===== src/rtl/led_seq_ctrl_if.sv =====
// ---------------------------------------------------------------------------
// led_seq_ctrl_if
//
// Command bus between the board control master and the LED sequencer.
// A command transfers on a rising clock edge where cmd_valid and cmd_ready
// are both high.
//
// Signals:
//   cmd_valid  master -> slave  command present
//   cmd_ready  slave  -> master command can be accepted this cycle
//   cmd_op     master -> slave  0=NOP, 1=START, 2=PAUSE/RESUME, 3=STOP
//   cmd_mode   master -> slave  0=SHIFT_R, 1=SHIFT_L, 2=BLINK, 3=BOUNCE
//   cmd_div    master -> slave  clocks per step (0 selects the default)
//   cmd_loops  master -> slave  pattern cycles to run (0 = forever)
//
// Parameters:
//   DIV_W   width of cmd_div
//   LOOP_W  width of cmd_loops
// ---------------------------------------------------------------------------
interface led_seq_ctrl_if #(
  parameter int DIV_W  = 18,
  parameter int LOOP_W = 8
);

  logic              cmd_valid;
  logic              cmd_ready;
  logic [1:0]        cmd_op;
  logic [1:0]        cmd_mode;
  logic [DIV_W-1:0]  cmd_div;
  logic [LOOP_W-1:0] cmd_loops;

  modport master (
    output cmd_valid,
    output cmd_op,
    output cmd_mode,
    output cmd_div,
    output cmd_loops,
    input  cmd_ready
  );

  modport slave (
    input  cmd_valid,
    input  cmd_op,
    input  cmd_mode,
    input  cmd_div,
    input  cmd_loops,
    output cmd_ready
  );

endinterface


===== src/rtl/led_seq_ctrl.sv =====
// ---------------------------------------------------------------------------
// led_seq_ctrl
//
// Command-driven sequencer for the 8-bit board LED bank. A control master
// issues START / PAUSE / STOP commands over the led_seq_ctrl_if bus. After
// START the block runs a programmable step prescaler and steps through one
// of four display patterns for a programmed number of loops (or forever).
// This block is the only driver of LED.
//
// Ports:
//   sys_clk    in   system clock, rising edge
//   sys_rst_n  in   asynchronous active-low reset
//   cmd        slave modport of led_seq_ctrl_if (valid/ready command bus)
//   LED        out  8-bit LED drive, 1 = lit (registered)
//   busy       out  high while running or paused (registered)
//   done       out  one-cycle pulse when the programmed loops complete
//
// Parameters:
//   DIV_W    width of the step prescaler and cmd_div
//   LOOP_W   width of the loop counter and cmd_loops
//   DEF_DIV  divisor used when cmd_div == 0 (truncated to DIV_W bits)
//
// Build option:
//   LED_SEQ_GAP_EN  when defined, every pattern step is followed by a dark
//                   sub-step of equal length (BLINK excepted).
// ---------------------------------------------------------------------------
module led_seq_ctrl #(
  parameter int DIV_W   = 18,
  parameter int LOOP_W  = 8,
  parameter int DEF_DIV = 100000
) (
  input  logic                 sys_clk,
  input  logic                 sys_rst_n,
  led_seq_ctrl_if.slave        cmd,
  output logic [7:0]           LED,
  output logic                 busy,
  output logic                 done
);

  typedef enum logic [1:0] {
    ST_IDLE  = 2'd0,
    ST_RUN   = 2'd1,
    ST_PAUSE = 2'd2
  } state_t;

  typedef enum logic [1:0] {
    MODE_SHIFT_R = 2'd0,
    MODE_SHIFT_L = 2'd1,
    MODE_BLINK   = 2'd2,
    MODE_BOUNCE  = 2'd3
  } mode_t;

  // Opcode 0 is a no-op: it is accepted and simply falls through.
  localparam logic [1:0] OP_START = 2'd1;
  localparam logic [1:0] OP_PAUSE = 2'd2;
  localparam logic [1:0] OP_STOP  = 2'd3;

  localparam logic [DIV_W-1:0] DEF_DIV_T = DEF_DIV[DIV_W-1:0];

`ifdef LED_SEQ_GAP_EN
  localparam logic GAP_EN = 1'b1;
`else
  localparam logic GAP_EN = 1'b0;
`endif

  state_t            state;
  mode_t             mode_r;
  logic [DIV_W-1:0]  div_r;
  logic [DIV_W-1:0]  tick_cnt;
  logic [LOOP_W-1:0] loops_r;
  logic [LOOP_W-1:0] loop_cnt;
  logic [3:0]        step;
  logic              gap_r;

  logic              tick;
  logic              accept;
  logic              gap_active;
  logic [DIV_W-1:0]  start_div;
  mode_t             start_mode;
  logic [3:0]        last_step;
  logic [3:0]        nxt_step;
  logic              nxt_gap;
  logic [7:0]        nxt_led;
  logic              wrap;
  logic [LOOP_W-1:0] loop_nxt;
  logic              complete;

  // LED value shown at step s of the given pattern.
  function automatic logic [7:0] pattern_at(input mode_t m, input logic [3:0] s);
    logic [7:0] p;
    p = 8'h00;
    case (m)
      MODE_SHIFT_R: p = 8'h80 >> s;
      MODE_SHIFT_L: p = 8'h01 << s;
      MODE_BLINK:   p = (s == 4'd0) ? 8'hFF : 8'h00;
      MODE_BOUNCE:  p = (s < 4'd8) ? (8'h80 >> s) : (8'h01 << (s - 4'd7));
      default:      p = 8'h00;
    endcase
    return p;
  endfunction

  // Index of the final step of each pattern's cycle.
  function automatic logic [3:0] last_step_of(input mode_t m);
    logic [3:0] l;
    case (m)
      MODE_BLINK:  l = 4'd1;
      MODE_BOUNCE: l = 4'd13;
      default:     l = 4'd7;
    endcase
    return l;
  endfunction

  // The step tick wins over a pending command, so the bus stalls on
  // tick cycles; the master has to keep the command asserted.
  assign tick          = (state == ST_RUN) && (tick_cnt == (div_r - DIV_W'(1)));
  assign cmd.cmd_ready = ~tick;
  assign accept        = cmd.cmd_valid & ~tick;

  assign start_div  = (cmd.cmd_div == '0) ? DEF_DIV_T : cmd.cmd_div;
  assign start_mode = mode_t'(cmd.cmd_mode);
  assign last_step  = last_step_of(mode_r);

  // BLINK already alternates lit/dark, so it never gets gap sub-steps.
  assign gap_active = GAP_EN && (mode_r != MODE_BLINK);

  // Work out where the next tick takes the sequence. With gaps enabled a
  // lit step first moves to its dark sub-step; the pattern index only
  // advances (and a wrap only counts) when leaving the dark sub-step.
  always_comb begin
    nxt_step = step;
    nxt_gap  = 1'b0;
    nxt_led  = 8'h00;
    wrap     = 1'b0;
    if (gap_active && !gap_r) begin
      nxt_gap = 1'b1;
    end else begin
      wrap     = (step == last_step);
      nxt_step = wrap ? 4'd0 : (step + 4'd1);
      nxt_led  = pattern_at(mode_r, nxt_step);
    end
  end

  // Loop counter saturates so an infinite run never rolls over into a
  // spurious completion.
  assign loop_nxt = (loop_cnt == '1) ? loop_cnt : (loop_cnt + LOOP_W'(1));
  assign complete = wrap && (loops_r != '0) && ((loop_cnt + LOOP_W'(1)) == loops_r);

  always_ff @(posedge sys_clk or negedge sys_rst_n) begin
    if (!sys_rst_n) begin
      state    <= ST_IDLE;
      mode_r   <= MODE_SHIFT_R;
      div_r    <= '0;
      tick_cnt <= '0;
      loops_r  <= '0;
      loop_cnt <= '0;
      step     <= 4'd0;
      gap_r    <= 1'b0;
      LED      <= 8'h00;
      busy     <= 1'b0;
      done     <= 1'b0;
    end else begin
      done <= 1'b0;
      if (accept && (cmd.cmd_op == OP_START)) begin
        // START from any state discards whatever sequence was in flight.
        state    <= ST_RUN;
        mode_r   <= start_mode;
        div_r    <= start_div;
        loops_r  <= cmd.cmd_loops;
        tick_cnt <= '0;
        loop_cnt <= '0;
        step     <= 4'd0;
        gap_r    <= 1'b0;
        LED      <= pattern_at(start_mode, 4'd0);
        busy     <= 1'b1;
      end else if (accept && (cmd.cmd_op == OP_STOP)) begin
        state <= ST_IDLE;
        gap_r <= 1'b0;
        LED   <= 8'h00;
        busy  <= 1'b0;
      end else if (accept && (cmd.cmd_op == OP_PAUSE) && (state == ST_RUN)) begin
        // Counters are left untouched on this edge so resume picks up
        // exactly where the pause froze them.
        state <= ST_PAUSE;
      end else if (accept && (cmd.cmd_op == OP_PAUSE) && (state == ST_PAUSE)) begin
        state <= ST_RUN;
      end else if (tick) begin
        tick_cnt <= '0;
        if (complete) begin
          state    <= ST_IDLE;
          step     <= 4'd0;
          gap_r    <= 1'b0;
          loop_cnt <= loop_nxt;
          LED      <= 8'h00;
          busy     <= 1'b0;
          done     <= 1'b1;
        end else begin
          step     <= nxt_step;
          gap_r    <= nxt_gap;
          LED      <= nxt_led;
          loop_cnt <= wrap ? loop_nxt : loop_cnt;
        end
      end else if (state == ST_RUN) begin
        tick_cnt <= tick_cnt + DIV_W'(1);
      end
    end
  end

endmodule


===== src/flat_wrapper.sv =====
// flat-port wrapper written by rule: the top's interface ports become plain ports
module led_seq_ctrl_flat 
#(
  parameter int DIV_W   = 18,
  parameter int LOOP_W  = 8,
  parameter int DEF_DIV = 100000
)
  (sys_clk, sys_rst_n, LED, busy, done, cmd_cmd_valid, cmd_cmd_op, cmd_cmd_mode, cmd_cmd_div, cmd_cmd_loops, cmd_cmd_ready);
  led_seq_ctrl_if #(.DIV_W(DIV_W), .LOOP_W(LOOP_W)) cmd_i ();
  input  logic sys_clk;
  input  logic sys_rst_n;
  output logic [7:0] LED;
  output logic busy;
  output logic done;
  input wire logic [$bits(cmd_i.cmd_valid)-1:0] cmd_cmd_valid;
  input wire logic [$bits(cmd_i.cmd_op)-1:0] cmd_cmd_op;
  input wire logic [$bits(cmd_i.cmd_mode)-1:0] cmd_cmd_mode;
  input wire logic [$bits(cmd_i.cmd_div)-1:0] cmd_cmd_div;
  input wire logic [$bits(cmd_i.cmd_loops)-1:0] cmd_cmd_loops;
  output wire logic [$bits(cmd_i.cmd_ready)-1:0] cmd_cmd_ready;
  assign cmd_i.cmd_valid = cmd_cmd_valid;
  assign cmd_i.cmd_op = cmd_cmd_op;
  assign cmd_i.cmd_mode = cmd_cmd_mode;
  assign cmd_i.cmd_div = cmd_cmd_div;
  assign cmd_i.cmd_loops = cmd_cmd_loops;
  assign cmd_cmd_ready = cmd_i.cmd_ready;
  led_seq_ctrl #(.DIV_W(DIV_W), .LOOP_W(LOOP_W), .DEF_DIV(DEF_DIV)) u_core (.sys_clk(sys_clk), .sys_rst_n(sys_rst_n), .cmd(cmd_i), .LED(LED), .busy(busy), .done(done));
endmodule

===== config.mk =====
export PLATFORM = ihp-sg13g2
export DESIGN_NAME = led_seq_ctrl_flat
export DESIGN_NICKNAME = d
export VERILOG_FILES = /design/src/rtl/led_seq_ctrl_if.sv /design/src/rtl/led_seq_ctrl.sv /design/src/flat_wrapper.sv
export SDC_FILE = /design/constraint.sdc
export NUM_CORES = 1
export LEC_CHECK = 0
export BUFFER_PORTS_ARGS = -buffer_cell sg13g2_buf_2
export CELL_PAD_IN_SITES_DETAIL_PLACEMENT = 0
export CELL_PAD_IN_SITES_GLOBAL_PLACEMENT = 1
export CORE_MARGIN = 22
export CORE_UTILIZATION = 48
export CTS_CLUSTER_DIAMETER = 120
export DETAILED_ROUTE_END_ITERATION = 10
export GPL_TIMING_DRIVEN = 1
export PLACE_DENSITY = 0.93
export SYNTH_ARGS = -nofsm -noshare
export SYNTH_HDL_FRONTEND = slang
export SYNTH_SLANG_ARGS = --single-unit

===== constraint.sdc =====
create_clock -name sys_clk -period 2.2 [get_ports sys_clk]
set_input_delay 0.44 -clock sys_clk [delete_from_list [all_inputs] [get_ports sys_clk]]
set_output_delay 0.44 -clock sys_clk [all_outputs]
set_load 0.01 [all_outputs]

# Word level (Yosys, flattened, before mapping)
# Index checks and enable logic that the tools add are counted.
dict set report op_classes {
  add_sub_neg 5
  n_lt_le_gt_ge 1
  eq_ne 20
  shifts 3
  muxes 51
  bitwise 2
  n_reduce_logical 27
}
# op count
set ops {}
lappend ops {{8-bit two-way mux} 16}
lappend ops {{18-bit two-way mux} 7}
lappend ops {{8-bit case mux with 4 select lines} 1}
lappend ops {{4-bit two-way mux} 7}
lappend ops {{8-bit case mux with 3 select lines} 1}
lappend ops {{18-bit by 1-bit adder with 18-bit output (second input constant)} 1}
lappend ops {{18-bit == test} 1}
lappend ops {{18-bit logical NOT} 1}
lappend ops {{18-bit by 1-bit subtractor with 18-bit output (second input constant)} 1}
lappend ops {{1-bit by 4-bit left shift with 8-bit output (first input constant)} 2}
lappend ops {{2-bit == test (second input constant)} 7}
lappend ops {{1-bit two-way mux} 12}
lappend ops {{2-bit two-way mux} 6}
lappend ops {{4-bit AND reduction} 3}
lappend ops {{3-bit nonzero test} 4}
lappend ops {{5-bit nonzero test} 2}
lappend ops {{8-bit by 1-bit adder with 8-bit output (second input constant)} 1}
lappend ops {{2-bit by 1-bit == test with 1-bit output (second input constant)} 4}
lappend ops {{8-bit == test} 1}
lappend ops {{8-bit == test (second input constant)} 1}
lappend ops {{1-bit logical AND} 8}
lappend ops {{4-bit case mux with 2 select lines} 1}
lappend ops {{8-bit nonzero test} 1}
lappend ops {{8-bit by 4-bit right shift with 8-bit output (first input constant)} 1}
lappend ops {{15 further kinds} 19}
dict set report word_totals {
  ff_bits 70
  inputBits 33
}

# Logic depth before layout (Yosys ltp)
# Gate-level depths: netlist of the first run.
dict set report logic_depth {
  depth_word 14
  ltp_mapped 12
  ltp_nobuf 9
}

# Worst setup path after synthesis of the first run
# No wires, ideal clock.
dict set report synth_timing {
  path_type {reg-to-reg}
  startpoint {register u_core.div_r[3]}
  endpoint {register u_core.step[1]}
  setup_ns 0.127
  arrival_ns 1.650
  required_ns 2.073
  slack_ns 0.422
  path_stages_with_launch 12
  n_path_buf 3
  path_cell_list {dfrbpq_1 buf_4 nor4_2 and3_1 and2_1 mux2_1 a21o_1 buf_2 or4_1 buf_1 nand2b_1 o21ai_1}
}
dict set report synth_between {
  elab_chain_len 9
}
# element line
set synth_rtl {}
lappend synth_rtl {{start: declaration} led_seq_ctrl.sv:68} ;# logic [DIV_W-1:0] div_r;
lappend synth_rtl {{start signal: assignment} led_seq_ctrl.sv:167} ;# div_r <= start_div;
lappend synth_rtl {{18-bit by 1-bit subtractor with 18-bit output (*)} led_seq_ctrl.sv:115} ;# assign tick = (state == ST_RUN) && (tick_cnt == (div_r - DIV_W'(1)));
lappend synth_rtl {{18-bit == test (*)} led_seq_ctrl.sv:115}
lappend synth_rtl {{1-bit logical AND (*)} led_seq_ctrl.sv:115}
lappend synth_rtl {{1-bit NOT} led_seq_ctrl.sv:117} ;# assign accept = cmd.cmd_valid & ~tick;
lappend synth_rtl {{1-bit bitwise AND} led_seq_ctrl.sv:117}
lappend synth_rtl {{1-bit logical AND} {led_seq_ctrl.sv:180, led_seq_ctrl.sv:184}}
lappend synth_rtl {{1-bit logical AND, on equally long branches} {led_seq_ctrl.sv:180, led_seq_ctrl.sv:184}}
lappend synth_rtl {{2-bit by 1-bit inequality test with 1-bit output (no line)} -}
lappend synth_rtl {{4-bit AND reduction (no line)} -}
lappend synth_rtl {{end signal: assignment} led_seq_ctrl.sv:197} ;# step <= nxt_step;
lappend synth_rtl {{end: declaration} led_seq_ctrl.sv:72} ;# logic [3:0] step;
# Every way passes the cells marked *; elsewhere a longest branch is shown, timed or not.
# A chain may end at the register's enable or synchronous reset.

# Final worst setup path of the first run
dict set report layout_timing {
  startpoint {register u_core.div_r[5]}
  endpoint {output cmd_cmd_ready}
}
dict set report layout_between {
  elab_chain_len 4
}
# element line
set layout_rtl {}
lappend layout_rtl {{18-bit by 1-bit subtractor with 18-bit output} led_seq_ctrl.sv:115}
lappend layout_rtl {{18-bit == test} led_seq_ctrl.sv:115}
lappend layout_rtl {{1-bit logical AND} led_seq_ctrl.sv:115}
lappend layout_rtl {{1-bit NOT} led_seq_ctrl.sv:116} ;# assign cmd.cmd_ready = ~tick;
lappend layout_rtl {{end: declaration} flat_wrapper.sv:20} ;# output wire logic [$bits(cmd_i.cmd_ready)-1:0] cmd_cmd_ready;
# No other way between the ends.

==> results of run 1 <==
stage by stage:
| stage | worst slack [ns] | hold slack (ns) | cells | power, mW |
|---|---|---|---|---|
| 6_report | -0.000947 | 0.297 | 706 | 3.62 |
| 5_1_grt | -0.131 | 0.264 | 706 | 3.77 |
| 4_1_cts | -0.0114 | 0.281 | 692 | 3.60 |
| 3_5_place_dp | 0.0457 | 0.306 | 634 | 2.66 |
| 3_3_place_gp | 0.187 | 0.293 | 634 | 2.63 |
| 2_1_floorplan | 0.422 | 0.283 | 594 | 2.51 |
layout make-up:
cell class                      instances  area [um^2]  share of cell area, %
Sequential cell                        70         3440                   34.7
Inverter                               42          234                   2.36
Timing Repair Buffer                  133         1150                   11.6
Multi-Input combinational cell        434         4630                   46.8
Clock inverter                         10         54.4                  0.550
Clock buffer                           17          392                   3.96
layer usage:
| metal | vias to the layer above | track usage, % |
|---|---|---|
| Metal5 | - | 0 |
| Metal4 | 0 | 0.564 |
| Metal3 | 175 | 11.0 |
| Metal2 | 2143 | 19.8 |
| Metal1 | 2336 | - |
synth_stat cells, drive strengths merged:
| master | count |
|---|---|
| and4 | 2 |
| dfrbpq | 70 |
| nor2b | 7 |
| inv | 42 |
| nand3b | 7 |
| and2 | 16 |
| nand4 | 12 |
| nor4 | 15 |
| nor2 | 44 |
| nand2b | 12 |
| nand2 | 38 |
| and3 | 4 |
| a21oi | 53 |
| nand3 | 23 |
| a221oi | 7 |
| xor2 | 8 |
| xnor2 | 21 |
| or4 | 9 |
| or2 | 12 |
| a22oi | 11 |
| or3 | 4 |
| a21o | 20 |
| mux2 | 29 |
| nor3 | 30 |
| buf | 48 |
| o21ai | 50 |
placed cells by master, fill, tap and decap left out, types with 5 or more instances in the layout:
master	count
buf_1	73
dfrbpq_1	64
buf_2	53
a21oi_1	52
inv_1	51
o21ai_1	50
nor2_1	43
nand2_1	38
mux2_1	29
nand3_1	23
nor3_1	22
xnor2_1	21
buf_8	20
a21o_1	19
and2_1	16
nand4_1	12
or2_1	12
nand2b_1	11
a22oi_1	11
nor4_1	10
or4_1	9
xor2_1	8
nor3_2	8
nand3b_1	7
a221oi_1	7
nor2b_1	7
dfrbpq_2	6
nor4_2	5
critical path, cell delays in order (launching register included):
cell	delay [ns]
dfrbpq_2	0.20
or4_1	0.25
nor4_2	0.17
o21ai_1	0.13
a221oi_1	0.22
nand4_1	0.12
buf_2	0.12
nor2_2	0.08
inv_4	0.06
buf_8	0.08
state kept, by name, summed over array words and instances (netlist names):
signal / count
u_core.LED: 8
u_core.busy: 1
u_core.div_r: 18
u_core.done: 1
u_core.loop_cnt: 8
u_core.loops_r: 8
u_core.mode_r: 2
u_core.state: 2
u_core.step: 4
u_core.tick_cnt: 18
kinds of logic (layout without fill, tap and decap cells):
| family | after synthesis | count (layout) | share of synthesized area, % |
|---|---|---|---|
| AOI/OAI and AO/OA | 141 | 141 | 16.3 |
| xor gates and xnor gates | 29 | 29 | 4.85 |
| buffers and inverters | 90 | 202 | 7.85 |
| DFF | 70 | 70 | 39.5 |
| muxes | 29 | 29 | 6.07 |
| and+or+nand+nor | 235 | 235 | 25.4 |
where the power goes:
part / switching, mW / internal (mW)
clock: 0.354 / 0.561
sequential: 0.130 / 1.91
combinational: 0.353 / 0.306
path summary, 6_finish.rpt:
kind,end,depth (start not counted),from,slack (ns)
setup / recovery,cmd_cmd_ready,9,u_core.div_r[5],-0.0009
hold / removal,u_core.loops_r[3],2,cmd_cmd_loops[3],0.30
setup reg to reg,u_core.div_r[13],12,u_core.div_r[5],0.10
hold reg to reg,u_core.busy,2,u_core.busy,0.31
max in group asynchronous,u_core.mode_r[0],3,sys_rst_n,1.31
min in group asynchronous,u_core.div_r[17],1,sys_rst_n,0.34
repair_timing:
item | 4_1_cts | 5_1_grt
setup endpoints to repair | 1 | 51
setup buffers | 31 | 20
pin swaps | 10 | 17
gates resized for setup | 10 | 22
==> impl_metrics.tcl, run 1 <==
set metrics [dict create \
    drt-metal2-wl_um 9380 \
    synthDominantCellAreaShare_pct 39.5 \
    fill_cells 954 \
    cts_tree "done" \
    dpl.hpwl_um 13300 \
    clock_latency_ns 0.34 \
    syn_area_um2 8670 \
    crit_path_end_kind "output pin" \
    drv_fanout 1 \
    irDropWorstVdd_mv 5.93 \
    fin_crit_ns 2.20 \
    synth_area_leaders "dfrbpq_1 40%, mux2_1 6.1%, a21oi_1 5.4%, o21ai_1 5.2%, nor2_1 3.6%" \
    drive_gt1_share_pct 14.3 \
    failed_checks "fanout limit, setup timing" \
    grt_max_degree 17 \
    io_pins 44 \
    grt_pass1_wl_um 27700 \
    syn_nets 627 \
    crit_type "register to output pin" \
    postSynthAreaPerCell_um2 14.6 \
    cts_root_buf "buf_4" \
    drcViolationCount 0 \
    p_leak_nw 547 \
    finalMaxSlewViolations 0 \
    drt_iter0_drc 214 \
    port_buffers 43 \
    cts.sinks 70 \
    antenna_cells 0 \
    drv_cap 0 \
    syn_inst 594 \
    critPathLaunchType "register" \
    ant_nets 0 \
    wl_metal3_um 7260 \
    maxSlewHeadroom_pct 76.0 \
    fin_skew_ns 0.00641 \
    row_count 35 \
    cts_max_path_buffers 2 \
    fin_util_pct 55.9 \
    crit_required_ns 1.76 \
    timing.fmax_mhz 454 \
    fin_nets 731 \
    path_clk_slew_ns 0.03 \
    htreeDepth 4 \
    status "complete, but fails checks" \
    die_h_um 178 \
    routed.top_layer "Metal4" \
    vias 4654 \
    grt_usage_pct 7.57 \
    taps 0 \
    arrival_ns 1.76 \
    yosys.area.top_type "dfrbpq_1" \
    ys_ff_latch 70 \
    dieArea_um2 31800 \
    drt-vias-per-instance 6.59 \
    syn_to_final_growth_pct 14.2 \
    finalHoldViolCount 0 \
    tns_ns -0.000947 \
    setup_slack_ns -0.000947 \
    ys_seq_area_share_pct 39.5 \
    dr_wl_metal4_um 1120 \
    setup_viol 1 \
    grt_pass1_vias 4497 \
    start_util_pct 49.0 \
    ys_types 34 \
    min_period_over_period_pct 100 \
    design_area_um2 9900 \
    cts_buffers 17 \
    critPathMaxFanout 5 \
    hold_buffers 0 \
    gp_congestion 0.532 \
    worst_pin_slew_ns 0.601 \
    die_w_um 178 \
    hold_class "input port to register" \
    grt_setup_unrepaired "true" \
    routed_wl_um 17800 \
    antenna_found_initial 0 \
    grt-ovfl-total 0 \
    dr.pass1.iters 4 \
    powerDensity_nw_per_um2 365 \
    yosys_warnings 1 \
    coreArea_um2 17700 \
    wl_per_cell_um 25.2 \
    placed_area_um2 8950 \
]
No activity file was read; power rests on OpenSTA's default activity.
==> run 2: changes to the inputs <==
--- a/config.mk
+++ b/config.mk
@@ -8,6 +8,7 @@
 export BUFFER_PORTS_ARGS = -buffer_cell sg13g2_buf_2
 export CELL_PAD_IN_SITES_DETAIL_PLACEMENT = 0
 export CELL_PAD_IN_SITES_GLOBAL_PLACEMENT = 1
+export CORE_ASPECT_RATIO = 2
 export CORE_MARGIN = 22
 export CORE_UTILIZATION = 48
 export CTS_CLUSTER_DIAMETER = 120
==> impl_metrics.tcl, run 2 (synthesis gave the netlist of run 1 again) <==
set metrics [dict create \
    status "complete, but fails checks" \
    grt.busiest_layer "Metal2" \
    fin_skew_ns 0.00881 \
    worst_pin_slew_ns 0.523 \
    gp_congestion 0.549 \
    ant_nets 0 \
    dr.pass1.iters 4 \
    taps 0 \
    die_h_um 234 \
    drt-vias-per-instance 6.84 \
    drt_iter0_drc 336 \
    cts_max_path_buffers 2 \
    grtUsagemetal4_pct 0.275 \
    maxSlewHeadroom_pct 79.1 \
    cts.sinks 70 \
    slowest_delay_ns 0.24 \
    dpl.hpwl_um 14600 \
    dieArea_um2 32600 \
    arrival_ns 1.72 \
    hold_buffers 0 \
    coreArea_um2 17900 \
    cts_root_buf "buf_8" \
    hold_class "register to register" \
    grtUsagemetal2_pct 24.4 \
    htreeDepth 4 \
    drcViolationCount 0 \
    final_cell_mix "63 x dfrbpq_1, 61 x buf_1, 52 x a21oi_1" \
    cts_tree "done" \
    crit_family "simple AND/OR/NAND/NOR gates" \
    syn_to_final_growth_pct 14.9 \
    start_util_pct 48.5 \
    placed_area_um2 8980 \
    whs_ns 0.303 \
    finalHoldViolCount 0 \
    fin_util_pct 55.7 \
    drv_cap 0 \
    grt_max_degree 17 \
    crit_slowest_cell "dfrbpq_1" \
    grt_util_metal3_pct 9.24 \
    routed_wl_um 18300 \
    critPathBufInv 2 \
    wl_per_cell_um 26.9 \
    io_pins 44 \
    crit_required_ns 1.76 \
    final_cells 682 \
    antenna_cells 0 \
    grt_pass1_wl_um 28900 \
    irDropWorstVdd_mv 4.93 \
    crit_chain "nor3_2 -> nand3_1 -> or3_1 -> a221oi_1 -> nand4_1 -> nor2_2 -> inv_4 -> buf_8" \
    clock_latency_ns 0.30 \
    min_period_over_period_pct 98.2 \
    cts_buffers 17 \
    finalMaxSlewViolations 0 \
    grt_setup_unrepaired "true" \
    grt-ovfl-total 0 \
    fin_crit_ns 2.16 \
    vias 4662 \
    powerDensity_nw_per_um2 426 \
    path_clk_slew_ns 0.03 \
    drive_gt1_share_pct 12.2 \
    layout_commonest_cell "dfrbpq_1" \
    critPathLaunchType "register" \
    grt_usage_pct 7.98 \
    antenna_found_initial 0 \
    grt_pass1_vias 4289 \
    setup_viol 0 \
    die_w_um 139 \
    timing.fmax_mhz 463 \
    drv_fanout 1 \
    crit_type "register to output pin" \
    critPathMaxFanout 6 \
    reg.largest.list "u_core.div_r (18), u_core.tick_cnt (18)" \
    crit_path_end_kind "output pin" \
    failed_checks "fanout limit" \
    design_area_um2 9960 \
    port_buffers 43 \
    row_count 50 \
    fin_nets 707 \
    post-place-cells 639 \
    p_leak_nw 548 \
]
-- run 2: cell type report --
class	count	area, um^2
clock buffer	17	749
inverter	42	234
timing repair buffer	109	893
sequential	70	3440
clock inverter	10	54.4
fill	998	7910
multi-input combinational	434	4590
-- run 2: path summary, 6_finish.rpt --
check | cells past startpoint | slack (ns) | from | end
setup / recovery | 8 | 0.04 | u_core.div_r[8] | cmd_cmd_ready
hold / removal | 2 | 0.30 | u_core.busy | u_core.busy
setup reg to reg | 11 | 0.09 | u_core.div_r[8] | u_core.loops_r[0]
hold reg to reg | 2 | 0.30 | u_core.busy | u_core.busy
max in group asynchronous | 3 | 1.23 | sys_rst_n | u_core.tick_cnt[7]
min in group asynchronous | 1 | 0.39 | sys_rst_n | u_core.div_r[4]
-- run 2: routing by layer --
layer	wire length (um)	up-vias
Metal2	10600	2165
Metal3	6360	200
Metal1	-	2294
Metal5	18	-
Metal4	1360	3
-- run 2: stage by stage --
stage | total power [mW] | TNS (ns) | setup WS [ns]
final | 4.25 | 0 | 0.0393
after global routing | 4.41 | -0.288 | -0.0976
after CTS | 4.25 | 0 | 0.00304
after detailed placement | 2.68 | 0 | 0.0847
after global placement | 2.65 | 0 | 0.218
after floorplan | 2.51 | 0 | 0.422
-- run 2: worst min-delay path, stage by stage, from the launching register on --
cell      delay [ns]
dfrbpq_1        0.18
inv_1           0.04
o21ai_1         0.05
-- run 2: power breakdown --
| part | switching (mW) | internal [mW] |
|---|---|---|
| sequential | 0.139 | 1.92 |
| combinational | 0.341 | 0.294 |
| clock | 0.456 | 1.10 |
| total | 0.936 | 3.31 |
-- run 2: what timing repair did --
| item | in CTS | in global routing |
|---|---|---|
| setup endpoints to repair | 1 | 24 |
| setup buffers | 7 | 9 |
| gates resized for setup | 3 | 9 |
| pin swaps | 6 | 9 |
==> run 3: changes to the inputs <==
--- a/config.mk
+++ b/config.mk
@@ -7,14 +7,14 @@
 export LEC_CHECK = 0
 export BUFFER_PORTS_ARGS = -buffer_cell sg13g2_buf_2
 export CELL_PAD_IN_SITES_DETAIL_PLACEMENT = 0
-export CELL_PAD_IN_SITES_GLOBAL_PLACEMENT = 1
+export CELL_PAD_IN_SITES_GLOBAL_PLACEMENT = 2
 export CORE_ASPECT_RATIO = 2
 export CORE_MARGIN = 22
-export CORE_UTILIZATION = 48
+export CORE_UTILIZATION = 40
 export CTS_CLUSTER_DIAMETER = 120
 export DETAILED_ROUTE_END_ITERATION = 10
 export GPL_TIMING_DRIVEN = 1
-export PLACE_DENSITY = 0.93
+export PLACE_DENSITY = 0.94
 export SYNTH_ARGS = -nofsm -noshare
 export SYNTH_HDL_FRONTEND = slang
 export SYNTH_SLANG_ARGS = --single-unit
==> constraint.sdc (replaced) <==
create_clock -name sys_clk -period 2.2 [get_ports sys_clk]
set_input_delay 0.44 -clock sys_clk [delete_from_list [all_inputs] [get_ports sys_clk]]
set_output_delay 0.44 -clock sys_clk [all_outputs]
set_load 0.005 [all_outputs]
==> impl_metrics.tcl, run 3 (synthesis gave the netlist of run 1 again) <==
set metrics [dict create \
    final_cell_mix "62 x dfrbpq_1, 56 x buf_1, 52 x a21oi_1" \
    whs_ns 0.301 \
    clock_latency_ns 0.30 \
    row_count 54 \
    crit_type "register to output pin" \
    min_period_over_period_pct 99.6 \
    critPathBufInv 3 \
    critPathMaxFanout 6 \
    cts.sinks 70 \
    drive_gt1_share_pct 13.2 \
    drt-vias-per-instance 6.71 \
    path_clk_slew_ns 0.03 \
    setup_viol 0 \
    drt-metal2-wl_um 10900 \
    min_from "u_core.mode_r[1]" \
    worst_pin_slew_ns 0.534 \
    finalHoldViolCount 0 \
    io_pins 44 \
    worstReg2RegStart "u_core.div_r[4]" \
    hold_buffers 0 \
    irDropWorstVdd_mv 6.30 \
    tns_ns 0 \
    layout_commonest_cell "dfrbpq_1" \
    ant_nets 0 \
    coreArea_um2 21200 \
    slowest_delay_ns 0.22 \
    port_buffers 43 \
    reg.largest.list "u_core.div_r (18), u_core.tick_cnt (18)" \
    antenna_cells 0 \
    taps 0 \
    grt_setup_unrepaired "true" \
    fin_skew_ns 0.0123 \
    htreeDepth 4 \
    syn_to_final_growth_pct 16.1 \
    antenna_found_initial 0 \
    cts_buffers 17 \
    powerDensity_nw_per_um2 423 \
    cts_root_buf "buf_8" \
    drt_iter0_drc 372 \
    dpl.hpwl_um 15400 \
    timing.fmax_mhz 457 \
    dr_wl_metal4_um 1720 \
    vias 4581 \
    failed_checks "fanout limit" \
    power_mw 4.25 \
    grt_pass1_vias 4390 \
    grt_max_degree 17 \
    hold_class "register to register" \
    status "complete, but fails checks" \
    crit_chain "nor4_2 -> nand3_1 -> or3_1 -> a221oi_1 -> nand4_1 -> buf_2 -> nor2_2 -> inv_4 -> buf_8" \
    crit_path_end_kind "output pin" \
    dieArea_um2 37400 \
    maxSlewHeadroom_pct 78.7 \
    finalMaxSlewViolations 0 \
    fin_nets 708 \
    p_leak_nw 739 \
    arrival_ns 1.75 \
    drcViolationCount 0 \
    die_w_um 148 \
    grt_usage_pct 7.14 \
    crit_slowest_cell "nor4_2" \
    critPathLaunchType "register" \
    dr.pass1.iters 4 \
    gp_congestion 0.545 \
    grt-ovfl-total 0 \
    routed_wl_um 19200 \
    cts_max_path_buffers 2 \
    drv_cap 0 \
    die_h_um 252 \
    start_util_pct 41.0 \
    crit_required_ns 1.76 \
    cts_tree "done" \
    wl_metal3_um 6610 \
    grt_pass1_wl_um 29800 \
    wl_per_cell_um 28.1 \
    fill_cells 1306 \
    cp-startpoint "u_core.div_r[4]" \
    crit_family "simple AND/OR/NAND/NOR gates" \
    fin_crit_ns 2.19 \
    drv_fanout 1 \
]
[run 3: metrics by stage]
| step | util (%) | worst slack (ns) | std cells | area, um^2 |
|---|---|---|---|---|
| finish | 47.6 | 0.00944 | 683 | 10100 |
| CTS | 46.8 | 0.00164 | 676 | 9900 |
| global route | 47.6 | -0.157 | 683 | 10100 |
| floorplan | - | 0.422 | 594 | 8670 |
| global placement | 42.4 | 0.143 | 636 | 8980 |
| detailed placement | 42.4 | 0.0996 | 636 | 8980 |
[run 3: area by class of cell]
type	count	area [um^2]	area share, %
Sequential cell	70	3440	34.2
Timing Repair Buffer	110	1010	10.0
Clock inverter	10	54.4	0.541
Clock buffer	17	749	7.44
Multi-Input combinational cell	434	4580	45.5
Inverter	42	234	2.32
[run 3: worst reg2reg max path, stage by stage (launching register included)]
cell and delay (ns):
dfrbpq_2 0.21, nor4_2 0.22, nand3_1 0.18, or3_1 0.20, a221oi_1 0.16, nand4_1 0.15, buf_1 0.10, buf_1 0.06
buf_1 0.06, buf_1 0.06, buf_1 0.06, o21ai_1 0.12, buf_8 0.13, buf_8 0.09, mux2_1 0.17
[run 3: report_power, final]
group,internal [mW],switching [mW],total (mW)
clock network,1.10,0.453,1.55
logic,0.300,0.340,0.641
registers,1.92,0.141,2.06
total,3.32,0.934,4.25
[run 3: final timing paths]
check                                endpoint  slack, ns  cells past startpoint
min reg2reg                  u_core.mode_r[1]       0.30                      2
max in group asynchronous  u_core.tick_cnt[7]       1.24                      3
max reg2reg                  u_core.div_r[12]       0.11                     14
min                          u_core.mode_r[1]       0.30                      2
max                             cmd_cmd_ready      0.009                      9
min in group asynchronous   u_core.loops_r[2]       0.35                      1
[run 3: what timing repair did]
item                       4_1_cts  5_1_grt
setup endpoints to repair        1       41
setup buffers                   13        8
gates resized for setup          8       20
pin swaps                        8       10
[run 3: routing by layer]
metal / track usage [%] / up-vias / share of wire (%)
Metal5: 0 / - / 0
Metal2: 20.7 / 2097 / 57
Metal3: 8.57 / 184 / 34
Metal4: 0.713 / 0 / 9.0
Metal1: - / 2300 / -
